$ cat src/rtl/uart_tx.sv
// UART transmitter: queues words in a small FIFO and serialises them MSB-first as
// start / WIDTH data / STOP_BITS stop frames, each bit lasting DIVISOR clk cycles.
module uart_tx #(
  parameter int unsigned WIDTH      = 8,
  parameter int unsigned DIVISOR    = 100,
  parameter int unsigned FIFO_DEPTH = 4,
  parameter int unsigned STOP_BITS  = 1
) (
  input  logic                          clk,
  input  logic                          i_reset,
  input  logic [WIDTH-1:0]              i_data,
  input  logic                          i_valid,
  output logic                          o_ready,
  output logic                          o_tx,
  output logic                          o_busy,
  output logic [$clog2(FIFO_DEPTH):0]   o_fifo_count
);

  localparam int unsigned PW = $clog2(FIFO_DEPTH);
  localparam int unsigned DW = $clog2(DIVISOR * STOP_BITS);
  localparam int unsigned BW = (WIDTH > 1) ? $clog2(WIDTH) : 1;

  localparam logic [DW-1:0] BitLast   = DW'(DIVISOR - 1);
  localparam logic [DW-1:0] StopLast  = DW'(DIVISOR * STOP_BITS - 1);
  localparam logic [BW-1:0] IdxLast   = BW'(WIDTH - 1);
  localparam logic [PW:0]   CountFull = (PW + 1)'(FIFO_DEPTH);

  localparam logic [1:0] StIdle  = 2'd0;
  localparam logic [1:0] StStart = 2'd1;
  localparam logic [1:0] StData  = 2'd2;
  localparam logic [1:0] StStop  = 2'd3;

  // FIFO storage and pointers
  logic [WIDTH-1:0] mem [FIFO_DEPTH];
  logic [PW-1:0]    wr_ptr_q;
  logic [PW-1:0]    rd_ptr_q;
  logic [PW:0]      count_q;
  logic             push;
  logic             pop;
  logic             fifo_nonempty;

  // Serialiser state
  logic [1:0]       state_q, state_d;
  logic [DW-1:0]    div_q, div_d;
  logic [BW-1:0]    bit_idx_q, bit_idx_d;
  logic [WIDTH-1:0] shift_q, shift_d;
  logic             tx_line;

  assign o_ready       = (count_q < CountFull);
  assign push          = i_valid && o_ready;
  assign fifo_nonempty = (count_q != '0);
  assign o_fifo_count  = count_q;
  assign o_busy        = (state_q != StIdle) || fifo_nonempty;

  always_ff @(posedge clk) begin
    if (push) begin
      mem[wr_ptr_q] <= i_data;
    end
  end

  always_ff @(posedge clk) begin
    if (i_reset) begin
      wr_ptr_q <= '0;
      rd_ptr_q <= '0;
      count_q  <= '0;
    end else begin
      if (push) wr_ptr_q <= wr_ptr_q + 1'b1;
      if (pop)  rd_ptr_q <= rd_ptr_q + 1'b1;
      case ({push, pop})
        2'b10:   count_q <= count_q + 1'b1;
        2'b01:   count_q <= count_q - 1'b1;
        default: count_q <= count_q;
      endcase
    end
  end

  always_comb begin
    state_d   = state_q;
    div_d     = div_q;
    bit_idx_d = bit_idx_q;
    shift_d   = shift_q;
    pop       = 1'b0;
    case (state_q)
      StIdle: begin
        if (fifo_nonempty) begin
          pop     = 1'b1;
          shift_d = mem[rd_ptr_q];
          div_d   = '0;
          state_d = StStart;
        end
      end
      StStart: begin
        if (div_q == BitLast) begin
          div_d     = '0;
          bit_idx_d = IdxLast;
          state_d   = StData;
        end else begin
          div_d = div_q + 1'b1;
        end
      end
      StData: begin
        if (div_q == BitLast) begin
          div_d = '0;
          if (bit_idx_q == '0) begin
            state_d = StStop;
          end else begin
            bit_idx_d = bit_idx_q - 1'b1;
          end
        end else begin
          div_d = div_q + 1'b1;
        end
      end
      StStop: begin
        if (div_q == StopLast) begin
          div_d = '0;
          // Chain straight into the next frame when more words are waiting
          if (fifo_nonempty) begin
            pop     = 1'b1;
            shift_d = mem[rd_ptr_q];
            state_d = StStart;
          end else begin
            state_d = StIdle;
          end
        end else begin
          div_d = div_q + 1'b1;
        end
      end
      default: state_d = StIdle;
    endcase
  end

  always_comb begin
    tx_line = 1'b1;
    case (state_q)
      StStart: tx_line = 1'b0;
      StData:  tx_line = shift_q[bit_idx_q];
      default: tx_line = 1'b1;
    endcase
  end

  always_ff @(posedge clk) begin
    if (i_reset) begin
      state_q   <= StIdle;
      div_q     <= '0;
      bit_idx_q <= '0;
      shift_q   <= '0;
      o_tx      <= 1'b1;
    end else begin
      state_q   <= state_d;
      div_q     <= div_d;
      bit_idx_q <= bit_idx_d;
      shift_q   <= shift_d;
      o_tx      <= tx_line;
    end
  end

endmodule

$ cat config.mk
export PLATFORM = ihp-sg13g2
export DESIGN_NAME = uart_tx
export DESIGN_NICKNAME = d
export VERILOG_FILES = /design/src/rtl/uart_tx.sv
export SDC_FILE = /design/constraint.sdc
export NUM_CORES = 1
export LEC_CHECK = 0
export BUFFER_PORTS_ARGS = -buffer_cell sg13g2_buf_2
export CORE_MARGIN = 18
export CORE_UTILIZATION = 64
export CTS_CLUSTER_DIAMETER = 80
export CTS_CLUSTER_SIZE = 4
export DETAILED_ROUTE_END_ITERATION = 10
export GPL_ROUTABILITY_DRIVEN = 0
export GPL_TIMING_DRIVEN = 0
export PLACE_DENSITY = 0.87
export SLEW_MARGIN = 40
export SYNTH_ARGS = -nofsm -noshare
export SYNTH_HDL_FRONTEND = slang
export SYNTH_SLANG_ARGS = --single-unit
$ cat constraint.sdc
create_clock -name clk -period 3.13 [get_ports clk]
set_input_delay 0.1565 -clock clk [delete_from_list [all_inputs] [get_ports clk]]
set_output_delay 0.1565 -clock clk [all_outputs]
set_load 0.01 [all_outputs]
## Word-level counts from Yosys, hierarchy flattened

Memory sizes are Yosys's and may differ from the RTL's. A register that Yosys moved wholly into a read port is not among the register bits.
Cells that the tools add are included.

| operators by class | value |
|---|---|
| reduce and logical (&&, ||, !) cells | 13 |
| order comparisons | 2 |
| eq/ne operators | 12 |
| multiplexer cells | 28 |
| add/subtract/negate cells | 6 |

Operator list:

| operator | number |
|---|---|
| two-way mux 8 bit | 2 |
| one-hot mux 8 bit (2 select lines) | 1 |
| two-way mux 2 bit | 7 |
| two-way mux 7 bit | 2 |
| one-hot mux 7 bit (2 select lines) | 1 |
| != test 2 bit, second input constant | 6 |
| one-hot mux 3 bit (2 select lines) | 2 |
| two-way mux 3 bit | 3 |
| one-hot mux 2 bit (4 select lines) | 1 |
| nonzero test 2 bit | 4 |
| adder 7 x 1 -> 7 bit, second input constant | 1 |
| == test 7 bit, second input constant | 1 |
| == test 2 bit, second input constant | 3 |
| two-way mux 1 bit | 6 |
| subtractor 3 x 1 -> 3 bit, second input constant | 2 |
| AND reduction 5 bit | 1 |
| adder 2 x 1 -> 2 bit, second input constant | 2 |
| == test 2 x 1 -> 1 bit, second input constant | 2 |
| < comparator 3 x 4 -> 1 bit, second input constant | 1 |
| one-hot mux 1 bit (2 select lines) | 2 |
| AND reduction 4 bit | 1 |
| adder 3 x 1 -> 3 bit, second input constant | 1 |
| binary-select mux 1 bit (select 3 bit) | 1 |
| logical NOT 3 bit | 1 |
| 7 further kinds | 7 |

| word-level totals | value |
|---|---|
| word-level logic and storage cells | 70 |
| input bits | 11 |
| bits in registers | 28 |
| memory bits (writable) | 32 |
| output and inout port bits | 6 |
| memories | 1 |

Memory list:

| name | words | width | read ports | clocked after Yosys merged registers in | write ports | RTL line | source |
|---|---|---|---|---|---|---|---|
| mem | 4 | 8 | 1 | 1 | 1 | 34 | `logic [WIDTH-1:0] mem [FIFO_DEPTH];` |

## Depth between registers and ports, before layout

Gate-level depths: netlist (run 1).

| depth | value |
|---|---|
| word-level depth | 6 |
| depth in mapped cells | 6 |
| gate-level depth less buffers | 6 |

## Worst setup path before layout (run 1)

Ideal clock, no wire load.

| path | value |
|---|---|
| kind | flip-flop to flip-flop |
| from | reg state_q[1] |
| to | reg with a tool-made name |
| period minus slack after synthesis | 1.151 ns |
| data required time | 3.000 ns |
| library setup time | 0.130 ns |
| arrival | 1.021 ns |
| path buffers | 1 |
| stages on the path, launching flop included | 7 |
| setup slack | 1.979 ns |
| path through | dfrbpq_1 > inv_1 > or4_1 > a221oi_1 > buf_2 > nand3_1 > a21oi_1 |

RTL lines:

| item | RTL line | source |
|---|---|---|
| start: declaration | 43 | `logic [1:0] state_q, state_d;` |
| start signal: assignment | 143 | `state_q <= StIdle;` |
| start signal: assignment | 149 | `state_q <= state_d;` |

## Worst setup path in the final report (run 1)

| path | value |
|---|---|
| from | reg state_q[1] |
| to | reg rd_ptr_q[1] |

| between the ends | value |
|---|---|
| cells in the longest elaborated chain, start to end | 2 |
| elaborated cells on any way between the ends | 3 |
| classes of those cells | 1 x eq/ne; 1 x mux; 1 x reduce/logical |

RTL lines:

| item | RTL line | source |
|---|---|---|
| == test 2 bit / logical NOT 2 bit (equally long branches) | 83 | `case (state_q)` |
| one-hot mux 1 bit (2 select lines) * | 83 |  |
| end signal: assignment | 68 | `if (pop) rd_ptr_q <= rd_ptr_q + 1'b1;` |
| end: declaration | 36 | `logic [PW-1:0] rd_ptr_q;` |

Mark *: on every way between the ends. The rest lies on a longest branch, timed or not.
A chain may end at the register's enable or synchronous reset.

==> results of run 1 <==
-- power by group through the flow --
stage	registers, mW	logic [mW]	clock network (mW)
6_report	1.42	0.434	0.601
3_3_place_gp	1.42	0.399	0
2_1_floorplan	1.40	0.333	0
3_5_place_dp	1.44	0.423	0
4_1_cts	1.43	0.434	0.608
5_1_grt	1.44	0.478	0.641
-- state kept, by name, summed over array words and instances (netlist names), named ones only --
signal        count
div_q             7
o_tx              1
rd_ptr_q          2
state_q           2
shift_q           8
mem              32
bit_idx_q         3
o_fifo_count      3
wr_ptr_q          2
-- per-stage QoR --
stage / area [um2] / util
after floorplan: 5800 / -
after global placement: 5930 / 0.749
after detailed placement: 5980 / 0.754
after CTS: 6400 / 0.807
after global routing: 6400 / 0.807
final: 6400 / 0.807
-- cell families (layout without fill, tap and decap cells) --
group	Yosys count	count (layout)	synth area share
multiplexers	44	44	0.186
buffers and inverters	16	57	0.0200
AND/OR/NAND/NOR	82	82	0.137
AO/OA/AOI/OAI	35	35	0.0637
flip-flops	62	62	0.567
other	1	62	0.00136
XOR/XNOR	9	9	0.0244
-- area by class of cell --
type / count / area share
repair buffers: 22 / 0.0306
clock inverters: 2 / 0.00170
tie cells: 62 / 0.0703
inverters: 7 / 0.00596
plain buffers: 9 / 0.0108
flip-flops and latches: 62 / 0.475
clock buffers: 17 / 0.0613
multi-input cells: 170 / 0.345
-- placed cells by master (no fill, tap or decap), types with 3 or more instances in the layout --
cell      count
or2_1         4
tiehi        62
xnor2_1       7
buf_2        17
nand3b_1      4
nand3_1       4
nor3_1        4
mux2_1       34
nand2b_1     13
nor3_2        3
a22oi_1       3
dfrbpq_1     62
buf_8        16
nor2_1       21
inv_1         9
mux4_1       10
a21oi_1      18
o21ai_1      10
nor2b_1       4
nand2_1      16
buf_1        13
-- per-layer routing --
| metal | GRT usage | routed length, um |
|---|---|---|
| Metal3 | 0.107 | 3160 |
| Metal4 | 0 | 299 |
| Metal5 | 0 | 5 |
| Metal2 | 0.220 | 4960 |
-- worst register-to-register path, delay by kind of cell (launching register included) --
| family | cells | stage delay (ns) |
|---|---|---|
| compound gates | 2 | 0.28 |
| flops | 1 | 0.26 |
| simple gates | 2 | 0.39 |
| buf+inv | 3 | 0.48 |
-- final timing paths --
kind	startpoint	to	slack, ns	cells after the start
min reg2reg	mem[2][3]$_DFFE_PP_	mem[2][3]$_DFFE_PP_	0.32	1
min	i_data[7]	mem[2][7]$_DFFE_PP_	0.04	2
max	state_q[1]$_SDFFE_PP0P_	rd_ptr_q[1]$_SDFFE_PP0P_	1.59	7
max reg2reg	state_q[1]$_SDFFE_PP0P_	rd_ptr_q[1]$_SDFFE_PP0P_	1.59	7
==> results.md, run 1 <==
* Status: complete, but fails checks
* Failing checks: max-fanout violations
* Max_slew headroom at 0.806
* Post-DP HPWL at between 6000 and 7000 um
* Pins Over Slew Limit at 0
* Hold slack final at around 0.043 ns
* Final #Nets at 362
* Area of the core at 7930 um2
* Die W at 127 um
* Sequential area share after synthesis at 0.567
* Setup_tns at 0 ns
* DR vias at between 2000 and 2500
* ANT cells at 0
* Clock sinks at 62
* Crit path required time at 3.32 ns
* Fmax at roughly 650 MHz
* Die area at about 16000 um2
* Final Worst Setup Slack at around 1.6 ns
* Avg Cell Area, Syn at roughly 22 um2
* Area of the multi-input gates at 2200 um2
* Number of buffers and inverters on the critical path at 3
* Wire per inst at about 24 um
* Total grt overflow at 0
* Critical setup path kind: register to register
* Final setup viols at 0
* # rows at 23
* Fraction of layout cells with a size suffix above 1 at 0.111
* Predominant post-synthesis flop cell: dfrbpq_1
* Placed insts at between 300 and 400
* P_sw at approximately 490 uW
* Yosys top cell by area: dfrbpq_1
* Critical Path Slowest Stage Cell: or4_1
* Depth of the CTS H-tree at 4
* Sw Ratio at 0.200
* Max incr delay on CP at 0.27 ns
* CTS tree: built
* Post-place setup slack at 1.60 ns
* GRT Total Usage at 0.0782
* Initial antenna violation count at 0
* Peak supply drop at 2.05 mV
* TAP cells at 0
* Post-cts sizing count at 0
* Setup repair bufs after CTS at 0
* Arr. time, crit path at 1.73 ns
* Via density at roughly 5.9
* Post-CTS Hold Fix Bufs at 1
* Max-fanout violation count at 1
* Synthesized instance count at ~250
* Worst-case clock buffer depth at 2
* Leak Pwr at 139 nW
* Flops & latches, synth at 62
* Maxcap violations at 0
* Pin count of the biggest net entering global routing at 17
* Clock-pin slew on the worst setup and hold paths at approximately 0.03 ns
* TritonCTS buffer count at 17
* Post-synthesis cell area at around 5400 um2
* Crit path max-delay family: buffers and inverters
* Int Pwr at roughly 2 mW
* Most common cell in the netlist: dfrbpq_1
* Initial DRC count at 168
* First drt pass iteration count at 5
* Die Span Y at roughly 130 um
* Crit. End Element: register
* Yosys cell types at 30
* I/O Pins at 17
* Power per cell area at a little under 400 nW/um2
* Post-DRT Antenna Nets at 0
* Combinational Power Share at 0.177
* Fin crit share at 0.492
* Top-area cell type share of the netlist area at 0.567
* Clock power frac at 0.244
* Top post-synthesis cells by count: dfrbpq_1 (62), mux2_1 (34), nor2_1 (21)
* Vias in the first global route at 2103
* Sequential share of power at 0.579
* Initial core utilization at 0.676
* Port-buffer cells at 15
* Worst-path cell chain: inv_1 -> or4_1 -> a221oi_1 -> buf_2 -> buf_1 -> nand3_1 -> a21oi_1
* Total power at 2.46 mW
* First-pass GRT wire length at around 14000 um
* Tmin final at about 1.5 ns
* Yosys warns at 1
* Worst slew pin tran at 0.487 ns
* Root buffer cell: buf_4
* Storage element area at 3040 um2
* Fillers at 291
* Critical Path Source Type: register
* Unrepaired setup endpoints after global routing: false
* Synth area leaders: dfrbpq_1 (57%), mux2_1 (12%), mux4_1 (7.1%), a21oi_1 (3.0%), nor2_1 (2.8%)
* Cell Count, Final, Fillers Out at between 300 and 400
* HP Class: input pin to register
* Final Hold Fails at 0
* Number of remaining DRC errors at 0
* Final worst clock skew at about 0.0022 ns
* CP Max Fanout at 8
* Area grow syn2layout at 19.4%
* Clock Latency Late Sink at ~0.32 ns
* Total wire length at 8430 um
No activity file was read; power rests on OpenSTA's default activity.
==> run 2: changes to the inputs <==
--- a/config.mk
+++ b/config.mk
@@ -7,13 +7,13 @@
 export LEC_CHECK = 0
 export BUFFER_PORTS_ARGS = -buffer_cell sg13g2_buf_2
 export CORE_MARGIN = 18
-export CORE_UTILIZATION = 64
+export CORE_UTILIZATION = 59
 export CTS_CLUSTER_DIAMETER = 80
 export CTS_CLUSTER_SIZE = 4
 export DETAILED_ROUTE_END_ITERATION = 10
 export GPL_ROUTABILITY_DRIVEN = 0
 export GPL_TIMING_DRIVEN = 0
-export PLACE_DENSITY = 0.87
+export PLACE_DENSITY = 0.81
 export SLEW_MARGIN = 40
 export SYNTH_ARGS = -nofsm -noshare
 export SYNTH_HDL_FRONTEND = slang
==> constraint.sdc (replaced) <==
create_clock -name clk -period 1.6 [get_ports clk]
set_input_delay 0.08 -clock clk [delete_from_list [all_inputs] [get_ports clk]]
set_output_delay 0.08 -clock clk [all_outputs]
set_load 0.01 [all_outputs]
==> run 2 against run 1 <==
  * The run still ends with max-fanout violations unresolved
  * Via count decreased by 2.2%
  * Die area grew 6.1%
  * Routed wire length shrank 2.0%
  * Clock power increased by 93%
  * Clock-buffer cell count unchanged
  * Utilization decreased by 4.6 points
  * Design area grew 2.6%
  * Worst setup slack got worse by 1.5 ns
  * Clock skew is 0.0076 ns higher
  * First-iteration DRC count down 21%
  * Hold slack improved by 0.22 ns
  * Largest cell class unchanged
  * Largest power group unchanged
  * Highest routed layer is now Metal4
==> results.md, run 2 (synthesized netlist as in run 1, its figures left out) <==
* Wire per inst at between 20 and 25 um
* Post-DP HPWL at about 5900 um
* Initial core utilization at 0.621
* Final #Nets at 372
* Arr. time, crit path at roughly 1.7 ns
* Final Hold Fails at 0
* Peak supply drop at roughly 11 mV
* Final setup viols at 0
* Tmin final at 1.47 ns
* Power per cell area at 731 nW/um2
* Status: complete, but fails checks
* Pin count of the biggest net entering global routing at 17
* TritonCTS buffer count at 17
* Critical Path Slowest Stage Cell: or4_1
* Pins Over Slew Limit at 0
* Max_slew headroom at 0.818
* Max-fanout violation count at 1
* Crit path max-delay family: simple AND/OR/NAND/NOR gates
* Fillers at ~360
* Crit path required time at around 1.8 ns
* Area of the core at around 8600 um2
* Number of remaining DRC errors at 0
* Die W at roughly 130 um
* Total wire length at between 8000 and 9000 um
* First drt pass iteration count at 4
* Most frequent cells in the layout: tiehi (62), dfrbpq_1 (61), mux2_1 (34)
* Depth of the CTS H-tree at 4
* # rows at 24
* CP Max Fanout at 8
* Commonest non-fill, non-tap cell in the layout: tiehi
* P_sw at about 930 uW
* Critical setup path kind: register to register
* Most frequent CP cell: buf_2
* Die area at 17200 um2
* Clock-pin slew on the worst setup and hold paths at approximately 0.030 ns
* Clock power frac at 0.243
* Combinational Power Share at 0.178
* Top reg by flops: mem
* Initial DRC count at roughly 130
* Dpl cell area at between 5000 and 6000 um2
* Regs by FF count: mem: 32 flops, shift_q: 8 flops, div_q: 7 flops
* Crit. End Element: register
* Root buffer cell: buf_4
* Worst slew pin tran at between 0.4 and 0.5 ns
* Post-DRT Antenna Nets at 0
* Leak Pwr at about 170 nW
* ANT cells at 0
* Worst-path cell chain: or2_1 -> or4_1 -> a221oi_1 -> buf_2 -> buf_2 -> nand3_1 -> a21oi_1
* Number of buffers and inverters on the critical path at 2
* Total grt overflow at 0
* GRT Total Usage at 0.0719
* Sw Ratio at 0.194
* DR vias at just over 2000
* Clock Latency Late Sink at between 0.3 and 0.4 ns
* Failing checks: max-fanout violations
* Via density at approximately 5.7
* Maxcap violations at 0
* Max incr delay on CP at approximately 0.23 ns
* Storage element area at a little over 3000 um2
* Initial antenna violation count at 0
* First-pass GRT wire length at 13600 um
* Largest register FFs at 32
* Final worst clock skew at 0.00980 ns
* CTS tree: built
* Die Span Y at approximately 130 um
* Worst-case clock buffer depth at 2
* Critical Path Source Type: register
* TAP cells at 0
* Fin crit share at 0.919
* Fraction of layout cells with a size suffix above 1 at 0.119
* Hold slack final at approximately 0.26 ns
* Area of the multi-input gates at between 2000 and 2500 um2
* Fmax at a little under 700 MHz
* Vias in the first global route at roughly 2200
* I/O Pins at 17
* Port-buffer cells at 15
* Clock sinks at 62
* Area grow syn2layout at 22.5%
* Sequential share of power at 0.580
* HP Class: input pin to register
* Design Area, Final at approximately 6600 um2
* Int Pwr at just under 4 mW
## run 2: changes by cell type in the layout (fill, tap and decap cells not counted)
cell / previous run / this run
dfrbpq_1: 62 / 61
dlygate4sd3_1: 1 / 10
inv_2: 0 / 1
dfrbpq_2: 0 / 1
buf_2: 17 / 18
nand2_1: 16 / 15
inv_1: 9 / 8
nand2_2: 0 / 1
## run 2: per-stage QoR
step | total power [mW] | util | setup slack [ns] | instances | setup TNS, ns
finish | 4.79 | 0.761 | 0.129 | 361 | 0
global route | 5.02 | 0.761 | -0.0189 | 361 | -0.0378
CTS | 4.82 | 0.759 | 0.00137 | 360 | 0
detailed placement | 3.63 | 0.693 | 0.0279 | 331 | 0
global placement | 3.58 | 0.688 | 0.248 | 325 | 0
floorplan | 3.40 | - | 0.449 | 310 | 0
## run 2: worst paths after layout
check	startpoint	end	cells past startpoint	slack, ns
worst max-delay path	div_q[4]$_SDFFE_PP0P_	rd_ptr_q[1]$_SDFFE_PP0P_	7	0.13
worst min-delay path	i_reset	bit_idx_q[2]$_SDFFE_PP0P_	3	0.26
worst max register to register	div_q[4]$_SDFFE_PP0P_	rd_ptr_q[1]$_SDFFE_PP0P_	7	0.13
worst min register to register	shift_q[6]$_SDFFE_PP0P_	shift_q[6]$_SDFFE_PP0P_	2	0.32
## run 2: routing by layer
metal	track usage	vias up	wire [um]
Metal1	-	1109	-
Metal2	0.192	889	4540
Metal3	0.103	45	3360
Metal4	0.00492	0	362
Metal5	0	-	0
## run 2: power groups by stage
| stage | Clock (mW) | Combinational [mW] | Sequential (mW) |
|---|---|---|---|
| global route | 1.26 | 0.944 | 2.81 |
| floorplan | 0 | 0.652 | 2.75 |
| finish | 1.16 | 0.851 | 2.78 |
| CTS | 1.19 | 0.852 | 2.78 |
| detailed placement | 0 | 0.830 | 2.80 |
| global placement | 0 | 0.786 | 2.79 |
## run 2: layout make-up
class | instances | share of cell area
buffer | 9 | 0.0105
clock buffer | 17 | 0.0597
clock inverter | 2 | 0.00166
inverter | 7 | 0.00608
multi-input combinational | 170 | 0.337
sequential | 62 | 0.463
tie | 62 | 0.0686
timing repair buffer | 32 | 0.0537
## run 2: what timing repair did
item | in CTS | in global routing
hold buffers | 10 | 0
setup endpoints to repair | 0 | 9
setup buffers | 0 | 1
resized for setup | 0 | 4
hold endpoints to repair | 35 | 0
## run 2: tightest hold or removal path: cells and delay by family
kind          cells  cell delay [ns]
buf+inv           2             0.44
simple gates      1             0.05
==> run 3: changes to the inputs <==
--- a/config.mk
+++ b/config.mk
@@ -6,14 +6,17 @@
 export NUM_CORES = 1
 export LEC_CHECK = 0
 export BUFFER_PORTS_ARGS = -buffer_cell sg13g2_buf_2
+export CAP_MARGIN = 10
+export CELL_PAD_IN_SITES_DETAIL_PLACEMENT = 1
+export CELL_PAD_IN_SITES_GLOBAL_PLACEMENT = 1
 export CORE_MARGIN = 18
-export CORE_UTILIZATION = 59
+export CORE_UTILIZATION = 50
 export CTS_CLUSTER_DIAMETER = 80
 export CTS_CLUSTER_SIZE = 4
 export DETAILED_ROUTE_END_ITERATION = 10
 export GPL_ROUTABILITY_DRIVEN = 0
 export GPL_TIMING_DRIVEN = 0
-export PLACE_DENSITY = 0.81
+export PLACE_DENSITY_LB_ADDON = 0.1
 export SLEW_MARGIN = 40
 export SYNTH_ARGS = -nofsm -noshare
 export SYNTH_HDL_FRONTEND = slang
==> run 3 against run 2 <==
  * The flow still finishes with violations (max-fanout violations)
  * Die area is 13% higher
  * Design area unchanged
  * Sequential power is essentially flat
  * Highest routed layer unchanged
  * Final cell count unchanged
  * Total power up 1.5%
==> results.md, run 3 (synthesized netlist as in run 1, its figures left out) <==
* Status: complete, but fails checks
* Failing checks: max-fanout violations
* Die Span Y at ~140 um
* Number of remaining DRC errors at 0
* Worst slew pin tran at approximately 0.52 ns
* CP Max Fanout at 8
* Leak Pwr at roughly 250 nW
* Final Worst Setup Slack at a little under 0.07 ns
* HP Class: input pin to register
* Total power at ~4.9 mW
* Reg2Reg Depth at 8
* Root buffer cell: buf_4
* Fin crit share at 0.958
* Power per cell area at about 740 nW/um2
* Critical setup path kind: register to register
* Routed wl Metal3 at 3620 um
* Depth of the CTS H-tree at 4
* Die W at 140 um
* Worst-case clock buffer depth at 2
* Placed insts at between 300 and 400
* Critical Path Source Type: register
* Max-fanout violation count at 1
* DR vias at roughly 2100
* Max incr delay on CP at between 0.2 and 0.3 ns
* # rows at 27
* Max_slew headroom at 0.794
* Post-DRT Antenna Nets at 0
* Hold slack final at ~0.28 ns
* Most frequent CP cell: buf_2
* WL Metal4 at between 150 and 200 um
* Post-place setup slack at -0.0317 ns
* Post-DP HPWL at approximately 6600 um
* Max Used Layer: Metal4
* Final worst clock skew at about 0.0061 ns
* I/O Pins at 17
* Commonest non-fill, non-tap cell in the layout: tiehi
* Tmin final at between 1.5 and 2 ns
* Final setup viols at 0
* Dpl cell area at between 5000 and 6000 um2
* Final core utilization at 0.623
* Die area at approximately 19000 um2
* Critical Path Slowest Stage Cell: or4_1
* Maxcap violations at 0
* Total wire length at about 9100 um
* TAP cells at 0
* WHS Path Cells at 3
* Total grt overflow at 0
* TritonCTS buffer count at 17
* First drt pass iteration count at 4
* Design Area, Final at ~6600 um2
* Clock Latency Late Sink at about 0.33 ns
* ANT cells at 0
* Port-buffer cells at 15
* Final #Nets at around 370
* Largest register FFs at 32
* Pins Over Slew Limit at 0
* Cell Count, Final, Fillers Out at 361
* Fraction of layout cells with a size suffix above 1 at 0.122
* CTS tree: built
* Area grow syn2layout at 22.5%
* Metal2 Wirelength at 5270 um
* Final Hold Fails at 0
* Clock sinks at between 60 and 70
* Arr. time, crit path at about 1.7 ns
* Vias in the first global route at 2245
* Crit. End Element: register
* Initial DRC count at ~120
* Clock-pin slew on the worst setup and hold paths at 0.03 ns
* Worst-path cell chain: nand2_1 -> or4_1 -> a221oi_1 -> buf_2 -> buf_2 -> buf_2 -> nand3_1 -> a21oi_1
* Fmax at around 650 MHz
* Via density at around 5.8
* GRT Total Usage at 0.0683
* Wire per inst at ~25 um
* Peak supply drop at 4.38 mV
* Initial antenna violation count at 0
* Pin count of the biggest net entering global routing at 17
* Most frequent cells in the layout: tiehi (62), dfrbpq_1 (61), mux2_1 (34)
* Setup_tns at 0 ns
* Area of the core at 10500 um2
* Crit path required time at 1.79 ns
* First-pass GRT wire length at between 10000 and 15000 um
* Top reg by flops: mem
* Initial core utilization at 0.509
* Regs by FF count: mem: 32 flops, shift_q: 8 flops, div_q: 7 flops
-- run 3: cell count changes in the layout (fill, tap and decap cells not counted) --
| cell | previous run | this run |
|---|---|---|
| buf_1 | 13 | 11 |
| buf_2 | 18 | 20 |
| nand2_1 | 15 | 16 |
| nand2_2 | 1 | 0 |
-- run 3: critical path, delay by kind of cell, from the launching register on --
family	cells	cell delay (ns)
buf+inv	3	0.37
simple gates	3	0.54
compound gates	2	0.28
flops	1	0.21
-- run 3: final timing paths --
path	end	slack (ns)	from
setup / recovery	register	0.07	div_q[0]$_SDFFE_PP0P_
hold / removal	bit_idx_q[2]$_SDFFE_PP0P_	0.28	i_reset
setup reg to reg	register	0.07	div_q[0]$_SDFFE_PP0P_
hold reg to reg	shift_q[0]$_SDFFE_PP0P_	0.31	shift_q[0]$_SDFFE_PP0P_
-- run 3: report_power, final --
| group | switching, mW | internal, mW |
|---|---|---|
| registers | 0.150 | 2.63 |
| logic | 0.405 | 0.486 |
| clock network | 0.436 | 0.755 |
-- run 3: layer usage --
metal	up-vias	track usage
Metal5	-	0
Metal4	0	0
Metal3	39	0.0970
Metal1	1102	-
Metal2	967	0.188
-- run 3: cell type report --
cell class | count | area (um2)
fillers | 636 | 3970
flip-flops and latches | 62 | 3040
multi-input cells | 170 | 2200
tie cells | 62 | 450
clock buffers | 17 | 392
repair buffers | 32 | 356
plain buffers | 9 | 68.9
inverters | 7 | 39.9
clock inverters | 2 | 10.9
-- run 3: timing repair --
action | CTS | global route
gates resized for setup | 1 | 3
hold buffers | 10 | 0
setup buffers | 0 | 1
pin swaps | 0 | 1
setup endpoints to repair | 6 | 11
endpoints found under the hold margin | 34 | 0
